===== src/rtl/add_share_arb.sv =====
// add_share_arb: round-robin scheduler sharing one pipelined adder between
// four requesters. Grants at most one requester per cycle, registers its
// operands onto the adder inputs and tracks the requester ID through a tag
// pipe so that each result comes back labelled with its owner.
// Optional build macro: ADD_SHARE_ARB_PRIO_EN (requester 0 gets strict
// priority, requesters 1..3 round-robin among themselves).
module add_share_arb #(
    parameter int LAT = 4,
    parameter int W   = 32
) (
    input  logic           clk,
    input  logic           rst,
    input  logic           en,
    input  logic [3:0]     req_valid,
    input  logic [4*W-1:0] req_a,
    input  logic [4*W-1:0] req_b,
    input  logic [3:0]     req_ci,
    output logic [3:0]     req_ready,
    output logic [W-1:0]   add_a,
    output logic [W-1:0]   add_b,
    output logic           add_ci,
    input  logic [W-1:0]   add_s,
    input  logic           add_co,
    output logic           rsp_valid,
    output logic [1:0]     rsp_id,
    output logic [W-1:0]   rsp_s,
    output logic           rsp_co,
    output logic           busy
);

    logic [W-1:0] op_a [4];
    logic [W-1:0] op_b [4];

    logic [1:0]   ptr_reg;
    logic [1:0]   ptr_next;
    logic         grant_any;
    logic [1:0]   win_id;
    logic [1:0]   cand;

    logic [W-1:0] add_a_reg;
    logic [W-1:0] add_b_reg;
    logic         add_ci_reg;

    // Tag pipe: stage 0 is loaded on the accept edge, stage LAT drives the
    // response, so a result appears in the cycle after edge accept+LAT.
    logic         tag_v_reg  [LAT+1];
    logic [1:0]   tag_id_reg [LAT+1];

    genvar gi;
    generate
        for (gi = 0; gi < 4; gi++) begin : g_unpack
            assign op_a[gi] = req_a[gi*W +: W];
            assign op_b[gi] = req_b[gi*W +: W];
        end
    endgenerate

`ifdef ADD_SHARE_ARB_PRIO_EN
    // Successor within the 1..3 ring used by the low-priority requesters.
    function automatic logic [1:0] next3(input logic [1:0] x);
        return (x == 2'd3) ? 2'd1 : x + 2'd1;
    endfunction
`endif

    // Winner search and pointer update; reset and en low suppress any grant.
    always_comb begin
        grant_any = 1'b0;
        win_id    = 2'd0;
        ptr_next  = ptr_reg;
        cand      = ptr_reg;
        if (en && !rst) begin
`ifdef ADD_SHARE_ARB_PRIO_EN
            if (req_valid[0]) begin
                grant_any = 1'b1;
                win_id    = 2'd0;
            end else begin
                // A pointer of 0 (reset value) starts the ring at 1.
                cand = (ptr_reg == 2'd0) ? 2'd1 : ptr_reg;
                for (int k = 0; k < 3; k++) begin
                    if (!grant_any && req_valid[cand]) begin
                        grant_any = 1'b1;
                        win_id    = cand;
                    end
                    cand = next3(cand);
                end
            end
            // Grants to requester 0 leave the low-priority ring untouched.
            if (grant_any && win_id != 2'd0)
                ptr_next = next3(win_id);
`else
            for (int k = 0; k < 4; k++) begin
                if (!grant_any && req_valid[cand]) begin
                    grant_any = 1'b1;
                    win_id    = cand;
                end
                cand = cand + 2'd1;
            end
            if (grant_any)
                ptr_next = win_id + 2'd1;
`endif
        end
    end

    assign req_ready = grant_any ? (4'b0001 << win_id) : 4'b0000;

    // Round-robin pointer register.
    always_ff @(posedge clk) begin
        if (rst)
            ptr_reg <= 2'd0;
        else
            ptr_reg <= ptr_next;
    end

    // Adder operand registers; they hold their value on idle cycles.
    always_ff @(posedge clk) begin
        if (rst) begin
            add_a_reg  <= '0;
            add_b_reg  <= '0;
            add_ci_reg <= 1'b0;
        end else if (grant_any) begin
            add_a_reg  <= op_a[win_id];
            add_b_reg  <= op_b[win_id];
            add_ci_reg <= req_ci[win_id];
        end
    end

    // Tag pipe shifts every edge; reset discards everything in flight.
    always_ff @(posedge clk) begin
        if (rst) begin
            for (int k = 0; k <= LAT; k++) begin
                tag_v_reg[k]  <= 1'b0;
                tag_id_reg[k] <= 2'd0;
            end
        end else begin
            tag_v_reg[0]  <= grant_any;
            tag_id_reg[0] <= win_id;
            for (int k = 1; k <= LAT; k++) begin
                tag_v_reg[k]  <= tag_v_reg[k-1];
                tag_id_reg[k] <= tag_id_reg[k-1];
            end
        end
    end

    // busy covers every stage, including the one just issued.
    always_comb begin
        busy = 1'b0;
        for (int k = 0; k <= LAT; k++)
            busy = busy | tag_v_reg[k];
    end

    assign add_a     = add_a_reg;
    assign add_b     = add_b_reg;
    assign add_ci    = add_ci_reg;
    assign rsp_valid = tag_v_reg[LAT];
    assign rsp_id    = tag_id_reg[LAT];
    assign rsp_s     = add_s;
    assign rsp_co    = add_co;

endmodule


===== config.mk =====
export PLATFORM = ihp-sg13g2
export DESIGN_NAME = add_share_arb
export DESIGN_NICKNAME = d
export VERILOG_FILES = /design/src/rtl/add_share_arb.sv
export SDC_FILE = /design/constraint.sdc
export NUM_CORES = 1
export LEC_CHECK = 0
export BUFFER_PORTS_ARGS = -buffer_cell sg13g2_buf_2
export CORE_MARGIN = 35
export CORE_UTILIZATION = 40
export CTS_BUF_LIST = sg13g2_buf_2
export CTS_CLUSTER_DIAMETER = 200
export DETAILED_ROUTE_END_ITERATION = 8
export HOLD_SLACK_MARGIN = 0.08
export PLACE_DENSITY = 0.78
export SLEW_MARGIN = 20
export SYNTH_ARGS = -nofsm -noshare
export SYNTH_HDL_FRONTEND = slang
export SYNTH_SLANG_ARGS = --single-unit

===== constraint.sdc =====
create_clock -name clk -period 2.5 [get_ports clk]
set_input_delay 0.25 -clock clk [delete_from_list [all_inputs] [get_ports clk]]
set_output_delay 0.25 -clock clk [all_outputs]
set_load 0.01 [all_outputs]

==> impl_metrics.toml, run 1 <==
[worst_setup_path]
end_kind = "flip-flop"
required_ps = 2710
critPathLaunchType = "flip-flop"
critPathKind = "flip-flop to flip-flop"
crit_path_max_fanout = 7
worstPathArrival_ps = 2390
ff2ff_path_depth = 10

[cells_and_area]
layout.nets = 1256
utilization = 0.6058
syn2layout_area_growth_pct = 46.80
final_cell_mix = "buf_2, a22oi_1, dfrbpq_1, tiehi, buf_1"
drive_gt1_frac = 0.3802
final_common_cell = "buf_2"
n_antenna_cell = 0

[timing]
worstMarginPinSlew_ps = 330.7
drv_fanout = 1
rsz0062_at_grt = "false"
hold_viol = 0
setup_violations = 0
fin_tns_setup_ps = 0
fin_crit_ps = 2185
fin_crit_sh = 0.8740
max-slew-margin-rel = 0.8681
drv_slew = 0
max_freq_mhz = 457.7
skew_ps = 7.518

[detailed_routing]
ant_nets = 0
wirelength_um = 35200
dr_total_vias = 5579
remaining_drc_errors = 0
drt_first_pass_iters = 4
wire_per_inst_um = 36.36
routed_via_density = 5.763
drt-initial-drc-count = 432

[placement]
gp_congestion = 0.6547
io_buffers = 339
hpwl_um = 30200

[min_path]
hold_path_depth = 3
hold_class = "input pin to flip-flop"

[synth]
synth-compound-area-share = 0.2614
synth.distinct_cells = 24
ys_seq_area_frac = 0.4601
synth_area_per_cell_um2 = 17.40
yosys_warnings = 3
synth_area_um2 = 8735
synth-simple-area-share = 0.09207
synthMuxAreaShare = 0.08521
synthXorXnorAreaFrac = 0
synth_comb_area_leader = "compound AO/OA/AOI/OAI gates"
synthCells = 502
ys_ff_latch = 82

[clocking]
cts_tree = "done"
cts_buffers = 17
postCtsSetupBuffers = 0
cts.clk_slew.worst_paths_ps = 70
cts_htree_levels = 4
clockRootBuffer = "buf_2"
clock_latency_ps = 330
cts.sinks = 82
cts_buffer_depth = 2

[global_routing]
grt_pass1_vias = 5658
grt_start_max_net_pins = 17
grtUsageTotal = 0.09206
antenna_found_initial = 0
grt_pass1_wl_um = 46860
gr-total-overflow = 0

[flow_run]
maxCapViolCount = 0

[floorplanning]
coreArea_um2 = 21170
start_util = 0.4127
dieWidth_um = 217.8
num_rows = 38
taps = 0
io_pins = 406
die_area_um2 = 47420
die_height_um = 217.8

[status]
status = "finished, violations left"
violations = "max-fanout violations"

[power_and_ir_drop]
p_per_area_nw_per_um2 = 246.6
peakVddDrop_mv = 3.552
p_leak_nw = 610.1
## final cells by class
cell class                      instances  area [µm²]
Clock inverter                         14       76.20
Inverter                                4       21.77
Clock buffer                           17       154.2
Tie cell                               82       595.1
Timing Repair Buffer                  442        4124
Multi-Input combinational cell        327        3834
Fill cell                            1113        8344
Sequential cell                        82        4017
## synthesized netlist by cell type
cell type	number	area [µm²]
a22oi_1	106	1150
dfrbpq_1	82	4017
buf_1	57	413.7
a221oi_1	48	696.7
o21ai_1	45	408.2
mux2_1	41	743.9
nand2b_1	26	235.9
and2_1	24	217.7
buf_4	16	232.2
nor2b_1	13	117.9
buf_2	10	90.72
nor2_2	6	65.32
buf_8	5	117.9
inv_1	4	21.77
a21oi_1	3	27.22
nor2_1	3	21.77
nor3_2	3	48.99
nand2_1	2	14.52
nor3_1	2	18.14
or2_1	2	18.14
nor2b_2	1	12.70
nor4_1	1	10.89
nor4_2	1	21.77
tiehi	1	7.258
## metrics by stage
stage                     power (mW)  setup WS, ps  instances  hold WS (ps)  cell area, µm²
after floorplan                2.378          1221        583         246.4            9322
after global placement         2.682         617.6        904         247.5           12050
after detailed placement       2.694         547.9        904         248.3           12050
after CTS                      3.131         401.9        936         92.17           12300
after global routing           3.292         119.4        968         80.64           12820
final                          3.163         315.0        968         122.9           12820
## timing repair
item,4_1_cts,5_1_grt
resized for setup,0,0
hold buffers,1,32
endpoints found under the hold margin,1,22
## final timing paths
check / startpoint / to / slack (ps)
worst max-delay path: ptr_reg[1] / add_a[6] / 310
worst min-delay path: req_a[9] / add_a[9] / 120
worst max register to register: ptr_reg[1] / add_a[6] / 310
worst min register to register: tag_id_reg[0][1] / tag_id_reg[0][3] / 260
## cells by family (layout without fill, tap and decap cells)
family / after synthesis / after routing
AO/OA/AOI/OAI: 202 / 202
buffers and inverters: 92 / 477
AND/OR/NAND/NOR: 84 / 84
flip-flops: 82 / 82
multiplexers: 41 / 41
other: 1 / 82
## where the power goes
group          internal, mW  switching [mW]
logic                 0.371           0.375
clock network         0.150           0.303
registers              1.92          0.0427
total                  2.44           0.721
## per-layer routing
metal | track usage | wire (µm) | up-vias
Metal1 | - | - | 2798
Metal4 | 0.001532 | 1096 | 6
Metal2 | 0.1991 | 16380 | 2603
Metal5 | 0 | 16 | -
Metal3 | 0.1696 | 17700 | 172
## critical path: stages, from the launching register on
cell	delay [ps]
dfrbpq_1	260
nand2_1	70
a221oi_1	190
nor2_2	120
buf_1	170
nor3_2	300
buf_1	210
buf_1	200
a221oi_1	100
dlygate4sd3_1	410
o21ai_1	40
Power figures use the tool's default switching activity.
==> run 2: changes to the inputs <==
--- a/config.mk
+++ b/config.mk
@@ -5,7 +5,7 @@
 export SDC_FILE = /design/constraint.sdc
 export NUM_CORES = 1
 export LEC_CHECK = 0
-export BUFFER_PORTS_ARGS = -buffer_cell sg13g2_buf_2
+export BUFFER_PORTS_ARGS = -buffer_cell sg13g2_buf_4
 export CORE_MARGIN = 35
 export CORE_UTILIZATION = 40
 export CTS_BUF_LIST = sg13g2_buf_2
==> run 2 against run 1 <==
Against the previous run:
- the flow still finishes with violations (max-fanout violations)
- maximum frequency increased by 4.3%
- critical endpoint is now add_a[25]
- combinational power is 15% higher
- sequential share of layout area decreased by 3.2 points
- utilization is 6.9 points higher
- worst hold slack improved by 6.3 ps
- first-iteration DRC count shrank 15%
- largest power group unchanged
- highest routed layer is now Metal4
- die area stayed put
- global-route usage increased by 0.47 points
- count of clock-buffer cells in the layout did not move
- register-to-register slack better by 90 ps
- non-clock buffer count is 24 lower
==> impl_metrics.toml, run 2 (synthesis gave the netlist of run 1 again) <==
[detailed_routing]
drt-initial-drc-count = 369
routed_via_density = 5.748
wire_per_inst_um = 38.17
remaining_drc_errors = 0
wirelength_um = 36040
ant_nets = 0
drt_first_pass_iters = 4
dr_total_vias = 5426

[timing]
fin_crit_sh = 0.8383
drv_slew = 0
holdWs_ps = 129.2
max-slew-margin-rel = 0.8682
max_freq_mhz = 477.1
setup_violations = 0
drv_fanout = 1
worstMarginPinSlew_ps = 330.4
fin_tns_setup_ps = 0
fin_ws_ps = 404.2
fin_crit_ps = 2096
skew_ps = 15.66
hold_viol = 0
rsz0062_at_grt = "false"

[worst_setup_path]
worstPathArrival_ps = 2320
path_cells = "nand2_1, a221oi_1, nor2_2, nor2_1, buf_1, buf_1, a22oi_1, o21ai_1, dlygate4sd3_1"
cp_top_family = "buffers and inverters"
reg2reg_slack_ps = 400
critPathKind = "flip-flop to flip-flop"
end_kind = "flip-flop"
critPathLaunchType = "flip-flop"
slowest_delay_ps = 380
crit_top_cell = "buf_1"
crit_path_max_fanout = 8
crit_path_top_delay_cell = "dlygate4sd3_1"
path_buf_inv = 3
required_ps = 2720

[placement]
dp_cells = 903
place_worst_setup_slack_ps = 610.1
gp_congestion = 0.6661
place_area_um2 = 13890
io_buffers = 339
hpwl_um = 31820

[power_and_ir_drop]
p_comb_frac = 0.261
p_seq_frac = 0.599
p_leak_nw = 559.9
p_per_area_nw_per_um2 = 229.8
peakVddDrop_mv = 2.547
p_sw_mw = 0.7249
p_int_mw = 2.558
switching_share = 0.2208
clock_power_share = 0.139

[cells_and_area]
fillers = 1009
n_antenna_cell = 0
drive_gt1_frac = 0.3909
layout.nets = 1232
multiInputGateArea_um2 = 3834
fin_cells = 944
regArea_um2 = 4017
fin_area_um2 = 14290
syn2layout_area_growth_pct = 63.56
final_common_cell = "buf_4"
final_cell_mix = "buf_4, a22oi_1, dfrbpq_1, tiehi, buf_1"

[floorplanning]
dieWidth_um = 217.8
coreArea_um2 = 21170
die_height_um = 217.8
taps = 0
die_area_um2 = 47420
start_util = 0.4127
io_pins = 406
num_rows = 38

[global_routing]
grt_pass1_wl_um = 49570
grt_start_max_net_pins = 17
grt_pass1_vias = 5763
grtUsageTotal = 0.09677
gr-total-overflow = 0
antenna_found_initial = 0

[clocking]
cts.sinks = 82
clock_latency_ps = 330
cts_buffers = 17
cts_buffer_depth = 2
cts_htree_levels = 4
postCtsSetupBuffers = 0
cts_tree = "done"
clockRootBuffer = "buf_2"
cts.clk_slew.worst_paths_ps = 80

[flow_run]
maxCapViolCount = 0

[min_path]
hold_class = "input pin to flip-flop"

[status]
status = "finished, violations left"
violations = "max-fanout violations"
==> run 2: worst paths after layout <==
kind,to,from,cells after the start
worst max-delay path,add_a[25],ptr_reg[1],9
worst max register to register,add_a[25],ptr_reg[1],9
worst min-delay path,add_a[29],req_a[29],3
worst min register to register,tag_id_reg[0][3],tag_id_reg[0][1],1
==> run 2: final cells by class <==
cell class | count | share of cell area
clock buffer | 17 | 0.01080
timing repair buffer | 418 | 0.3912
multi-input combinational | 327 | 0.2684
tie | 82 | 0.04166
sequential | 82 | 0.2812
inverter | 4 | 0.001524
clock inverter | 14 | 0.005334
==> run 2: layer usage <==
layer	GRT usage	up-vias	routed length (µm)
Metal5	0	-	0
Metal4	0.002343	0	836
Metal3	0.1751	140	18210
Metal2	0.2125	2541	16990
Metal1	-	2745	-
==> run 2: through the flow <==
stage / utilization / power (mW)
2_1_floorplan: - / 2.378
3_3_place_gp: 0.6564 / 2.829
3_5_place_dp: 0.6564 / 2.847
4_1_cts: 0.6680 / 3.290
5_1_grt: 0.6750 / 3.416
6_report: 0.6750 / 3.283
==> run 2: worst register-to-register path, delay by kind of cell, from the launching register on <==
kind                   cells  stage delay, ps
buffers and inverters      3             790
AND/OR/NAND/NOR            3             540
AO/OA/AOI/OAI              3             390
flip-flops                 1             270
==> run 2: repair_timing <==
action | CTS | global route
endpoints found under the hold margin | 1 | 8
hold buffers | 1 | 9
gates resized for setup | 0 | 0
==> run 2: power by group through the flow <==
stage                     Clock [mW]  Sequential (mW)  Combinational [mW]
after floorplan                    0             2.01               0.364
after global placement             0             2.00               0.831
after detailed placement           0             2.00               0.844
after CTS                      0.474             1.97               0.849
after global routing           0.522             1.97               0.923
final                          0.458             1.97               0.858
==> run 3: changes to the inputs <==
--- a/config.mk
+++ b/config.mk
@@ -7,12 +7,12 @@
 export LEC_CHECK = 0
 export BUFFER_PORTS_ARGS = -buffer_cell sg13g2_buf_4
 export CORE_MARGIN = 35
-export CORE_UTILIZATION = 40
+export CORE_UTILIZATION = 39
 export CTS_BUF_LIST = sg13g2_buf_2
 export CTS_CLUSTER_DIAMETER = 200
 export DETAILED_ROUTE_END_ITERATION = 8
 export HOLD_SLACK_MARGIN = 0.08
-export PLACE_DENSITY = 0.78
+export PLACE_DENSITY = 0.79
 export SLEW_MARGIN = 20
 export SYNTH_ARGS = -nofsm -noshare
 export SYNTH_HDL_FRONTEND = slang
==> constraint.sdc (replaced) <==
create_clock -name clk -period 1.7 [get_ports clk]
set_input_delay 0.17 -clock clk [delete_from_list [all_inputs] [get_ports clk]]
set_output_delay 0.17 -clock clk [all_outputs]
set_load 0.01 [all_outputs]
==> run 3 against run 2 <==
Against the previous run:
- the flow still finishes with violations (max-fanout violations)
- sequential cell count did not move
- count of clock-buffer cells in the layout did not move
- register-to-register slack got worse by 300 ps
- sequential power rose by 47%
- final area rose by 21%
- die area rose by 1.7%
- total power rose by 60%
- non-clock buffer count rose by 190
- sequential share of layout area fell by 4.9 points
- global-route usage rose by 2.3 points
- critical path type unchanged
==> impl_metrics.toml, run 3 (synthesis gave the netlist of run 1 again) <==
[timing]
fin_crit_sh = 0.9397
worstMarginPinSlew_ps = 353.4
hold_viol = 0
drv_fanout = 1
max_freq_mhz = 626.0
drv_slew = 0
skew_ps = 17.59
max-slew-margin-rel = 0.8591
holdWs_ps = 110.1
fin_ws_ps = 102.6
setup_violations = 0
fin_crit_ps = 1597

[clocking]
cts_tree = "done"
cts_buffer_depth = 2
cts.sinks = 82
cts_buffers = 17
cts.clk_slew.worst_paths_ps = 80
clock_latency_ps = 330
clockRootBuffer = "buf_2"
cts_htree_levels = 4

[detailed_routing]
wirelength_um = 47510
routed_via_density = 6.176
dr_total_vias = 7010
drt_first_pass_iters = 5
remaining_drc_errors = 0
wire_per_inst_um = 41.86
ant_nets = 0
drt-initial-drc-count = 743

[placement]
io_buffers = 339
gp_congestion = 0.6269
hpwl_um = 32420
place_worst_setup_slack_ps = 71.40

[min_path]
hold_path.startpoint = "req_b[8]"
hold_path_depth = 3
hold_class = "input pin to flip-flop"

[worst_setup_path]
path_cells = "inv_1, a221oi_1, buf_2, nor2_2, nor3_2, buf_1, buf_1, buf_1, buf_1, buf_1, buf_1, buf_2, a22oi_1, o21ai_1"
end_kind = "flip-flop"
ff2ff_path_depth = 14
crit_path_start = "ptr_reg[0]"
required_ps = 1870
crit_path_top_delay_cell = "dfrbpq_2"
slowest_delay_ps = 210
path_depth = 14
path_buf_inv = 9
r2r_start = "ptr_reg[0]"
critPathKind = "flip-flop to flip-flop"
critPathLaunchType = "flip-flop"
crit_path_max_fanout = 7
crit_top_cell = "buf_1"
worstPathArrival_ps = 1770
cp_top_family = "buffers and inverters"

[flow_run]
maxCapViolCount = 0

[global_routing]
grt_pass1_wl_um = 61500
grt_pass1_vias = 6695
grtUsageTotal = 0.1194
grt_start_max_net_pins = 17
antenna_found_initial = 1
gr-total-overflow = 0

[floorplanning]
io_pins = 406
die_area_um2 = 48250
taps = 0
die_height_um = 219.7
coreArea_um2 = 21440
num_rows = 38
start_util = 0.4073
dieWidth_um = 219.7

[cells_and_area]
fillers = 727
syn2layout_area_growth_pct = 98.03
final_common_cell = "buf_4"
final_cell_mix = "buf_4, dlygate4sd3_1, a22oi_1, tiehi, dfrbpq_1"
layout.nets = 1422
regArea_um2 = 4021
drive_gt1_frac = 0.3527
multiInputGateArea_um2 = 3839

[power_and_ir_drop]
p_per_area_nw_per_um2 = 303.5
p_leak_nw = 477.9
peakVddDrop_mv = 8.107

[status]
status = "finished, violations left"
violations = "max-fanout violations"
-- run 3: cell count changes in the layout (fill, tap and decap cells not counted) --
cell and change:
buf_4 +1, antennanp +1, or2_1 -1, nor2_2 +1, dfrbpq_1 -2, dlygate4sd3_1 +161, or2_2 +1, nor2_1 -1
dfrbpq_2 +2, buf_1 +2, buf_8 +7, buf_2 +19
-- run 3: power by group --
part | switching [mW] | internal [mW] | total [mW]
logic | 0.692 | 0.959 | 1.65
registers | 0.0790 | 2.82 | 2.90
clock network | 0.475 | 0.221 | 0.696
total | 1.25 | 4.00 | 5.25
-- run 3: path summary, 6_finish.rpt --
path                       to  slack (ps)
min reg2reg  tag_id_reg[0][8]         260
max                 add_b[23]         100
min                  add_b[8]         110
max reg2reg         add_b[23]         100
-- run 3: repair_timing --
item                                    4_1_cts  5_1_grt
pin swaps                                     5        6
setup buffers                                 5       17
gates resized for setup                       5       18
endpoints found under the setup margin        3       64
hold endpoints to repair                     65       22
cloned                                        0        0
hold buffers                                145       26
-- run 3: per-stage QoR --
stage	cells	TNS (ps)	total power, mW	utilization	area [µm²]
floorplan	583	0	3.497	-	9322
global placement	910	0	4.184	0.6541	14030
detailed placement	910	0	4.215	0.6541	14030
CTS	1091	-6.078	5.088	0.7774	16670
global route	1135	-19.59	5.426	0.8067	17300
finish	1135	0	5.249	0.8067	17300
-- run 3: per-layer routing --
layer,GRT usage,up-vias,wire length [µm]
Metal1,-,3129,-
Metal2,0.3050,3391,24090
Metal3,0.1779,478,19570
Metal4,0.008643,12,3827
Metal5,0,-,26
-- run 3: layout make-up --
class / count / area share
tie cells: 82 / 0.03441
multi-input cells: 327 / 0.2220
clock inverters: 14 / 0.004406
clock buffers: 17 / 0.008916
diodes: 1 / 0.0003147
flip-flops and latches: 82 / 0.2325
inverters: 4 / 0.001259
repair buffers: 608 / 0.4963
-- run 3: worst min-delay path, cell delays in order --
cell,delay [ps]
buf_4,60
a221oi_1,100
a22oi_1,70
